===== src/rtl/clk_div_by_10_pkg.sv =====
// Shared constants and helpers for the clk_div_by_10 divider.
// Holds the default ratio and the legality check for DIVISOR.
package clk_div_by_10_pkg;

    localparam int DEFAULT_DIVISOR = 10;

    function automatic bit divisor_ok(input int d);
        return (d >= 2) && (d % 2 == 0);
    endfunction

endpackage


===== src/rtl/clk_div_by_10_mod_counter.sv =====
// Wrap-around modulo counter with synchronous reset.
// The wrap flag is high while the count sits at MOD-1.
module mod_counter #(
    parameter int MOD = 10,
    parameter int W   = 4
) (
    input  logic         clk,
    input  logic         reset,
    output logic [W-1:0] cnt,
    output logic         wrap
);

    assign wrap = (cnt == W'(MOD - 1));

    always_ff @(posedge clk) begin
        if (reset) begin
            cnt <= '0;
        end else if (wrap) begin
            cnt <= '0;
        end else begin
            cnt <= cnt + 1'b1;
        end
    end

endmodule


===== src/rtl/clk_div_by_10.sv =====
// Even-ratio clock divider: 50% square wave plus terminal-count strobe.
// Output is a registered fabric signal, not a buffered clock.
module clk_div_by_10
    import clk_div_by_10_pkg::*;
#(
    parameter int DIVISOR = DEFAULT_DIVISOR,
    parameter int CNT_W   = $clog2(DIVISOR)
) (
    input  logic clk,
    input  logic reset,
    output logic clk_div_10,
    output logic tc
);

    if (!divisor_ok(DIVISOR)) begin : g_bad_divisor
        $error("clk_div_by_10: DIVISOR must be even and >= 2");
    end

    if ((2 ** CNT_W) < DIVISOR) begin : g_bad_width
        $error("clk_div_by_10: CNT_W too narrow for DIVISOR");
    end

    logic [CNT_W-1:0] cnt;
    logic             wrap;
    logic             half;
    logic             q;

    mod_counter #(
        .MOD (DIVISOR),
        .W   (CNT_W)
    ) u_cnt (
        .clk   (clk),
        .reset (reset),
        .cnt   (cnt),
        .wrap  (wrap)
    );

    assign half = (cnt == CNT_W'(DIVISOR / 2 - 1));

    // Toggle at mid-count and at wrap gives DIVISOR/2 high, DIVISOR/2 low.
    always_ff @(posedge clk) begin
        if (reset) begin
            q  <= 1'b0;
            tc <= 1'b0;
        end else begin
            if (half || wrap) begin
                q <= ~q;
            end
            tc <= wrap;
        end
    end

    assign clk_div_10 = q;

endmodule


===== config.mk =====
export PLATFORM = asap7
export DESIGN_NAME = clk_div_by_10
export DESIGN_NICKNAME = d
export VERILOG_FILES = /design/src/rtl/clk_div_by_10_pkg.sv /design/src/rtl/clk_div_by_10_mod_counter.sv /design/src/rtl/clk_div_by_10.sv
export SDC_FILE = /design/constraint.sdc
export NUM_CORES = 1
export LEC_CHECK = 0
export ABC_AREA = 1
export BUFFER_PORTS_ARGS = -buffer_cell BUFx4_ASAP7_75t_R
export CAP_MARGIN = 25
export CELL_PAD_IN_SITES_DETAIL_PLACEMENT = 0
export CELL_PAD_IN_SITES_GLOBAL_PLACEMENT = 2
export CORE_AREA = 2 2 6.1 6.3
export CORNER = BC
export DETAILED_ROUTE_END_ITERATION = 10
export DIE_AREA = 0 0 8.1 8.3
export HOLD_SLACK_MARGIN = 3.0
export PLACE_DENSITY = 0.59
export SLEW_MARGIN = 20
export SYNTH_ARGS = -nofsm -noshare
export SYNTH_HDL_FRONTEND = slang
export SYNTH_SLANG_ARGS = --single-unit

===== constraint.sdc =====
# times in ps, capacitances in fF
create_clock -name clk -period 320 [get_ports clk]
set_clock_uncertainty 15 [all_clocks]
set_input_delay 64 -clock clk [delete_from_list [all_inputs] [get_ports clk]]
set_output_delay 64 -clock clk [all_outputs]
set_load 5 [all_outputs]

==> results.py, run 1 <==
metrics = {
    "drt": {
        "remaining_drc_errors": 0,
        "m4_length_um": 5,
        "via_per_inst": 3.58,
        "vias": 258,
        "wl_per_cell_um": 0.903,
        "dr.pass1.iters": 2,
        "dr_wl_m3_um": 30,
        "ant_nets": 0,
        "wl_m2_um": 25,
        "wl_um": 65,
        "drt_iter0_markers": 10,
    },
    "layout": {
        "antenna_cells": 0,
        "area_growth_pct": 30.0,
        "fin_area_sq_um": 6.07,
        "multiInputGateArea_sq_um": 2.65,
        "layout-drive-gt1-share": 0.262,
        "nNetsFinal": 46,
        "seq_area_sq_um": 1.75,
        "nFillCells": 101,
    },
    "placed_design": {
        "place_area_sq_um": 5.85,
        "dp_hpwl_um": 59.7,
        "place_congestion": 0.472,
        "io_buffers": 3,
    },
    "clock_tree": {
        "numClockSinks": 6,
        "path_clk_slew_ps": 9,
        "worstSkewPairLatency_ps": 26,
        "numCtsBuffers": 3,
        "htreeDepth": 1,
        "clock_path_buffers": 2,
        "cts_resized": 0,
        "cts_tree": "done",
        "cts_hold_repair.buffers": 0,
        "post-cts-setup-buffers": 0,
        "cts_root_buf": "BUFx2",
    },
    "grt": {
        "grt_pass1_vias": 320,
        "grt_overflow": 0,
        "grt_max_degree": 5,
        "grt_pass1_wl_um": 123,
        "track_usage": 0.0158,
    },
    "floorplanning": {
        "start_util": 0.288,
        "die_x_um": 8.10,
        "dieArea_sq_um": 67.2,
        "core_area_sq_um": 16.2,
        "die_h_um": 8.30,
        "rows": 15,
        "ios": 4,
    },
    "power": {
        "swShare": 0.274,
        "p_leak_nw": 3.31,
        "powerDensity_mw_per_mm2": 10600,
        "seqPwrFrac": 0.506,
        "switching_power_w": 0.0000176,
        "internal_power_w": 0.0000466,
        "clock_power_share": 0.346,
        "irDropWorstVdd_mv": 1.81,
        "power_frac_comb": 0.148,
    },
    "yosys": {
        "synth_top_area_cell": "DFFHQNx1",
        "async_reset_ff_frac": 0,
        "postSynthCellCount": 36,
        "seq_area_frac_synth": 0.375,
        "yosysWarnings": 1,
        "avgSynthCellArea_sq_um": 0.130,
        "synthTopCellsByCount": "NOR2x1 (7), DFFHQNx1 (6), INVx1 (6), NAND2x1 (6)",
        "synthFlopType": "DFFHQNx1",
        "post-synth-top-count-cell": "NOR2x1",
        "syn-num-nets": 38,
        "synth_seq_cells": 6,
        "synth.top_cell.area_share": 0.375,
        "ys_types": 13,
        "syn_area_sq_um": 4.67,
        "ys_top_cells_by_area": "DFFHQNx1 (38%), NOR2x1 (13%), NAND2x1 (11%)",
    },
    "sta": {
        "setup_tns_ps": 0,
        "setup_viol": 0,
        "fin_crit_sh": 0.574,
        "fmax_ghz": 5.44,
        "worst_pin_slew_ps": 40.8,
        "rsz0062_at_grt": "false",
        "slew_headroom": 0.872,
        "hold_viol": 0,
        "maxSlewViolCount": 0,
        "min_period_ps": 184,
    },
    "setup_path": {
        "crit_arrival_ps": 105,
        "endpoint_kind": "output pin",
        "crit_type": "flop to output pin",
        "max_stage_delay_ps": 40,
        "crit_path_cell_trace": "INVx1 -> BUFx4",
        "worstPathMaxFanout": 2,
        "slowest_stage": "DFFHQNx1",
        "worstRegToRegCells": 4,
        "start_kind": "flop",
        "crit_required_ps": 241,
    },
    "job": {
        "cap_violations": 0,
    },
    "hold_path": {
        "hold_class": "flop to flop",
        "whs_path_depth": 2,
    },
    "outcome": {
        "outcome": "completed",
    },
}
-- final cells by class --
cell class | count | share of cell area
tap | 30 | 0.144
clock buffer | 3 | 0.0361
inverter | 6 | 0.0433
timing repair buffer | 3 | 0.0505
sequential | 6 | 0.288
multi-input combinational | 24 | 0.438
-- through the flow --
step | hold WS [ps] | setup WS (ps) | cells | power (W) | util
after global placement | 24.9 | 166 | 69 | 0.0000428 | 0.361
after global routing | 29.1 | 131 | 72 | 0.0000666 | 0.375
after CTS | 26.5 | 135 | 72 | 0.0000648 | 0.375
after detailed placement | 26.3 | 165 | 69 | 0.0000428 | 0.361
final | 25.7 | 136 | 72 | 0.0000642 | 0.375
after floorplan | 23.8 | 178 | 36 | 0.0000410 | -
-- registers in the layout, summed over array words and instances, names as in the netlist --
name and flops:
u_cnt.cnt 4, tc 1, clk_div_10 1
-- final timing paths --
kind | to | startpoint | slack (ps)
min | clk_div_10$_SDFFE_PP0P_ | clk_div_10$_SDFFE_PP0P_ | 26
max reg2reg | u_cnt.cnt[3]$_SDFF_PP0_ | u_cnt.cnt[0]$_SDFF_PP0_ | 177
max | clk_div_10 | clk_div_10$_SDFFE_PP0P_ | 136
min reg2reg | clk_div_10$_SDFFE_PP0P_ | clk_div_10$_SDFFE_PP0P_ | 26
-- worst max-delay path, delay by kind of cell (launching register included) --
kind,cells,cell delay [ps]
DFF,1,40
buffers and inverters,2,38
-- kinds of logic after synthesis --
logic type | after synthesis | share of synthesized area
xor gates and xnor gates | 1 | 0.0375
AOI/OAI and AO/OA | 3 | 0.0719
buffers and inverters | 6 | 0.0562
and+or+nand+nor | 20 | 0.459
DFF | 6 | 0.375
-- power by group through the flow --
stage / clock network [W] / registers [W] / logic, W
finish: 0.0000222 / 0.0000325 / 0.00000950
global route: 0.0000240 / 0.0000326 / 0.0000100
CTS: 0.0000226 / 0.0000325 / 0.00000962
detailed placement: 0 / 0.0000332 / 0.00000957
global placement: 0 / 0.0000332 / 0.00000959
floorplan: 0 / 0.0000330 / 0.00000801
-- cells in the final DEF (no fill, tap or decap) --
cell / instances
NOR3x1: 2
BUFx2: 3
BUFx4: 3
INVx1: 6
AO21x2: 1
NAND3x1: 1
AND2x2: 1
OAI21x1: 1
NOR2x1: 7
DFFHQNx1: 6
AOI21x1: 1
AND2x4: 1
NAND2x1: 6
NOR2x2: 2
XOR2x1: 1
-- metal layers --
layer | global-route usage | share of wire | up-vias
M1 | - | - | 119
M6 | 0 | 0 | 0
M5 | 0.0118 | 0.062 | 0
M4 | 0.0126 | 0.077 | 5
M2 | 0.0269 | 0.38 | 126
M3 | 0.0274 | 0.46 | 8
M7 | 0 | 0 | -
No activity file was read; power rests on OpenSTA's default activity.
==> run 2: changes to the inputs <==
clock period = 181 ps   (was 320 ps; I/O delays follow)
==> results.py, run 2 (same netlist as run 1, synthesis figures left out) <==
metrics = {
    "outcome": {
        "outcome": "completed",
    },
    "drt": {
        "wl_um": 63,
        "drt_iter0_markers": 4,
        "remaining_drc_errors": 0,
        "dr.pass1.iters": 2,
        "via_per_inst": 3.63,
        "vias": 261,
        "wl_per_cell_um": 0.875,
        "ant_nets": 0,
    },
    "job": {
        "cap_violations": 0,
    },
    "floorplanning": {
        "start_util": 0.288,
        "ios": 4,
        "dieArea_sq_um": 67.2,
        "rows": 15,
        "die_h_um": 8.30,
        "die_x_um": 8.10,
        "core_area_sq_um": 16.2,
    },
    "placed_design": {
        "preCtsSetupSlack_ps": 36.3,
        "dp_hpwl_um": 54.1,
        "place_congestion": 0.466,
        "io_buffers": 3,
        "place_area_sq_um": 5.85,
    },
    "sta": {
        "fmax_ghz": 6.40,
        "slew_headroom": 0.871,
        "worst_pin_slew_ps": 41.4,
        "setup_viol": 0,
        "fin_crit_sh": 0.864,
        "maxSlewViolCount": 0,
        "setup_tns_ps": 0,
        "setup_ws_ps": 24.6,
        "rsz0062_at_grt": "false",
        "min_period_ps": 156,
        "hold_viol": 0,
    },
    "layout": {
        "seq_area_sq_um": 1.75,
        "regMostFlops": "u_cnt.cnt",
        "layout-drive-gt1-share": 0.262,
        "layout_commonest_cell": "NOR2x1",
        "fin_area_sq_um": 6.07,
        "post-route-util": 0.375,
        "layout_common_cells": "NOR2x1 (7), INVx1 (6), NAND2x1 (6), DFFHQNx1 (6)",
        "antenna_cells": 0,
        "largest_reg_flops": 4,
        "nFillCells": 85,
        "area_growth_pct": 30.0,
        "nNetsFinal": 46,
        "multiInputGateArea_sq_um": 2.65,
    },
    "setup_path": {
        "max_stage_delay_ps": 40,
        "crit_arrival_ps": 105,
        "slowest_stage": "DFFHQNx1",
        "cp_top_family": "flip-flops",
        "crit_path_cell_trace": "INVx1 -> BUFx4",
        "start_kind": "flop",
        "endpoint_kind": "output pin",
        "worstPathMaxFanout": 2,
        "worstPathBufferInverterCount": 2,
        "crit_type": "flop to output pin",
        "crit_required_ps": 130,
    },
    "power": {
        "irDropWorstVdd_mv": 3.26,
        "p_leak_nw": 3.31,
        "powerDensity_mw_per_mm2": 18800,
        "total_power_w": 0.000114,
    },
    "clock_tree": {
        "path_clk_slew_ps": 9,
        "cts_resized": 0,
        "clock_path_buffers": 2,
        "cts_hold_repair.buffers": 0,
        "worstSkewPairLatency_ps": 27,
        "cts_tree": "done",
        "numClockSinks": 6,
        "htreeDepth": 1,
        "numCtsBuffers": 3,
        "post-cts-setup-buffers": 0,
        "cts_root_buf": "BUFx2",
    },
    "grt": {
        "grt_pass1_wl_um": 114,
        "grt_overflow": 0,
        "grt_max_degree": 5,
        "track_usage": 0.0145,
        "grt_pass1_vias": 261,
    },
    "hold_path": {
        "hold_class": "input pin to flop",
    },
}
==> run 2: cell type report <==
class,instances,share of cell area
well taps,30,0.144
repair buffers,3,0.0505
multi-input cells,24,0.438
flip-flops and latches,6,0.288
inverters,6,0.0433
clock buffers,3,0.0361
==> run 2: stage by stage <==
step / hold slack, ps / cells
final: 5.53 / 72
after CTS: 5.22 / 72
after global routing: 5.00 / 72
after floorplan: 15.9 / 36
after detailed placement: 25.8 / 69
after global placement: 26.3 / 69
==> run 2: final timing paths <==
check / from / end / slack [ps] / cells after the start
setup reg to reg: u_cnt.cnt[0]$_SDFF_PP0_ / u_cnt.cnt[3]$_SDFF_PP0_ / 41 / 4
setup / recovery: clk_div_10$_SDFFE_PP0P_ / clk_div_10 / 25 / 2
hold reg to reg: clk_div_10$_SDFFE_PP0P_ / clk_div_10$_SDFFE_PP0P_ / 26 / 2
hold / removal: reset / clk_div_10$_SDFFE_PP0P_ / 6 / 2
==> run 2: report_power, final <==
| part | switching, W | internal (W) | leakage (nW) | total [W] |
|---|---|---|---|---|
| sequential | 0.00000388 | 0.0000535 | 0.975 | 0.0000574 |
| combinational | 0.00000984 | 0.00000693 | 2.20 | 0.0000168 |
| clock | 0.0000180 | 0.0000220 | 0.130 | 0.0000400 |
| total | 0.0000317 | 0.0000824 | 3.31 | 0.000114 |
==> run 2: worst reg2reg max path, stage delays in order (launching register included) <==
cell,delay (ps)
DFFHQNx1,50
NOR2x2,18
AND2x4,20
XOR2x1,20
NOR2x2,8
==> run 2: metal layers <==
metal  vias up  global-route usage  part of all wire  wire length [um]
M6           0                   0                 0                 0
M1         118                   -                 -                 -
M7           -                   0                 0                 0
M4           4              0.0162             0.095                 6
M2         130              0.0254              0.38                24
M5           0             0.00685             0.032                 2
M3           9              0.0241              0.48                30
==> run 3: changes to the inputs <==
ABC_AREA = not set   (was 1)
HOLD_SLACK_MARGIN = 2.0   (was 3.0)
PLACE_DENSITY = 0.53   (was 0.59)
==> results.py, run 3 <==
metrics = {
    "yosys": {
        "synth-simple-area-share": 0.307,
        "postSynthCellCount": 31,
        "synth_seq_cells": 6,
        "yosysWarnings": 1,
        "syn-num-nets": 33,
        "seq_area_frac_synth": 0.433,
        "synthTopCellsByCount": "DFFHQNx1 (6), INVx1 (5), AND2x2 (3), OA211x2 (2), OR3x1 (2)",
        "synth_top_area_cell": "DFFHQNx1",
        "avgSynthCellArea_sq_um": 0.130,
        "synth_xor_area_frac": 0.0397,
        "post-synth-top-count-cell": "DFFHQNx1",
        "synth-adder-area-share": 0,
        "ys_types": 18,
        "async_reset_ff_frac": 0,
        "synth-compound-area-share": 0.134,
        "synthFlopType": "DFFHQNx1",
        "ys_top_cells_by_area": "DFFHQNx1 (43%), AND2x2 (6.5%), OA211x2 (5.8%)",
        "syn_area_sq_um": 4.04,
        "synth.top_cell.area_share": 0.433,
        "synth_comb_area_leader": "simple AND/OR/NAND/NOR gates",
    },
    "layout": {
        "nFillCells": 87,
        "antenna_cells": 0,
        "multiInputGateArea_sq_um": 1.94,
        "regMostFlops": "u_cnt.cnt",
        "layout_common_cells": "DFFHQNx1 (6), INVx1 (5), AND2x2 (3), BUFx2 (3), BUFx4 (3)",
        "nNetsFinal": 41,
        "area_growth_pct": 34.6,
        "layout-drive-gt1-share": 0.514,
        "largest_reg_flops": 4,
        "seq_area_sq_um": 1.75,
        "layout_commonest_cell": "DFFHQNx1",
    },
    "drt": {
        "via_per_inst": 3.94,
        "remaining_drc_errors": 0,
        "wl_um": 65,
        "ant_nets": 0,
        "drt_iter0_markers": 7,
        "wl_per_cell_um": 0.970,
        "vias": 264,
        "dr.pass1.iters": 2,
    },
    "clock_tree": {
        "cts_tree": "done",
        "path_clk_slew_ps": 9,
        "htreeDepth": 1,
        "cts_hold_repair.buffers": 0,
        "numCtsBuffers": 3,
        "clock_path_buffers": 2,
        "worstSkewPairLatency_ps": 26,
        "post-cts-setup-buffers": 0,
        "cts_resized": 0,
        "cts_root_buf": "BUFx2",
        "numClockSinks": 6,
    },
    "setup_path": {
        "crit_path_cell_trace": "INVx1 -> BUFx4",
        "max_stage_delay_ps": 44,
        "rrSetupSlack_ps": 33,
        "crit_arrival_ps": 101,
        "r2r_end": "clk_div_10$_SDFFE_PP0P_",
        "cp_top_family": "flip-flops",
        "worstRegToRegCells": 4,
        "start_kind": "flop",
        "slowest_stage": "DFFHQNx1",
        "worstPathMaxFanout": 3,
        "crit_required_ps": 130,
        "r2r_start": "u_cnt.cnt[2]$_SDFF_PP0_",
        "worstPathBufferInverterCount": 2,
        "crit_type": "flop to output pin",
        "endpoint_kind": "output pin",
    },
    "sta": {
        "min_period_ps": 152,
        "fmax_ghz": 6.57,
        "maxSlewViolCount": 0,
        "slew_headroom": 0.889,
        "hold_ws_ps": 9.28,
        "rsz0062_at_grt": "false",
        "fin_crit_sh": 0.842,
        "setup_ws_ps": 28.7,
        "worst_pin_slew_ps": 35.4,
        "hold_viol": 0,
        "setup_tns_ps": 0,
        "setup_viol": 0,
    },
    "grt": {
        "grt_pass1_wl_um": 121,
        "grtUsagem3": 0.0302,
        "grt-busiest-layer": "M3",
        "grt_max_degree": 6,
        "grt_overflow": 0,
        "m4_usage": 0.0138,
        "gr-usage-m2": 0.0228,
        "track_usage": 0.0157,
        "grt_pass1_vias": 293,
    },
    "hold_path": {
        "min_to": "u_cnt.cnt[3]$_SDFF_PP0_",
        "hp-start": "reset",
        "hold_class": "input pin to flop",
        "whs_path_depth": 2,
    },
    "floorplanning": {
        "die_x_um": 8.10,
        "start_util": 0.250,
        "rows": 15,
        "core_area_sq_um": 16.2,
        "dieArea_sq_um": 67.2,
        "die_h_um": 8.30,
        "ios": 4,
    },
    "power": {
        "total_power_w": 0.000109,
        "irDropWorstVdd_mv": 2.16,
        "powerDensity_mw_per_mm2": 20000,
        "p_leak_nw": 2.98,
    },
    "job": {
        "cap_violations": 0,
    },
    "placed_design": {
        "io_buffers": 3,
        "preCtsSetupSlack_ps": 29.9,
        "place_congestion": 0.501,
        "dp_hpwl_um": 56.5,
    },
    "outcome": {
        "outcome": "completed",
    },
}
run 3: cell types whose count changed in the layout (fill, tap and decap cells not counted), moves of 2 or more:
cell / before / now
OA211x2: 0 / 2
AND2x2: 1 / 3
NAND2x1: 6 / 0
OR3x1: 0 / 2
NOR2x1: 7 / 1
run 3: how the worst max path moves through the flow:
stage	from	end	slack (ps)	cells after the start
floorplan	u_cnt.cnt[1]$_SDFF_PP0_	u_cnt.cnt[3]$_SDFF_PP0_	34	4
global placement	u_cnt.cnt[1]$_SDFF_PP0_	u_cnt.cnt[3]$_SDFF_PP0_	30	4
detailed placement	u_cnt.cnt[2]$_SDFF_PP0_	clk_div_10$_SDFFE_PP0P_	30	4
CTS	clk_div_10$_SDFFE_PP0P_	clk_div_10	27	2
global route	clk_div_10$_SDFFE_PP0P_	clk_div_10	25	2
finish	clk_div_10$_SDFFE_PP0P_	clk_div_10	29	2
run 3: logic make-up (layout without fill, tap and decap cells):
family	after synthesis	after routing
xor gates and xnor gates	1	1
AOI/OAI and AO/OA	5	5
DFF	6	6
and+or+nand+nor	12	12
buffers and inverters	7	13
run 3: metrics by stage:
step	cells	cell area, sq um	util
6_report	67	5.44	0.336
5_1_grt	67	5.44	0.336
4_1_cts	67	5.44	0.336
3_5_place_dp	64	5.22	0.323
3_3_place_gp	64	5.22	0.323
2_1_floorplan	31	4.04	-
run 3: area by class of cell:
type                    instances  share of cell area
multi-input cells              18               0.357
flip-flops and latches          6               0.322
well taps                      30               0.161
inverters                       7              0.0643
repair buffers                  3              0.0563
clock buffers                   3              0.0402
run 3: per-layer routing:
metal / vias to the layer above / wire [um]
M1: 113 / -
M2: 134 / 23
M3: 11 / 32
M4: 6 / 6
M5: 0 / 3
M6: 0 / 0
M7: - / 0
run 3: power breakdown:
part / internal (W) / total [W] / switching [W] / leakage, nW
Sequential: 0.0000530 / 0.0000557 / 0.00000265 / 0.977
Clock: 0.0000220 / 0.0000395 / 0.0000176 / 0.130
Combinational: 0.00000772 / 0.0000138 / 0.00000603 / 1.87
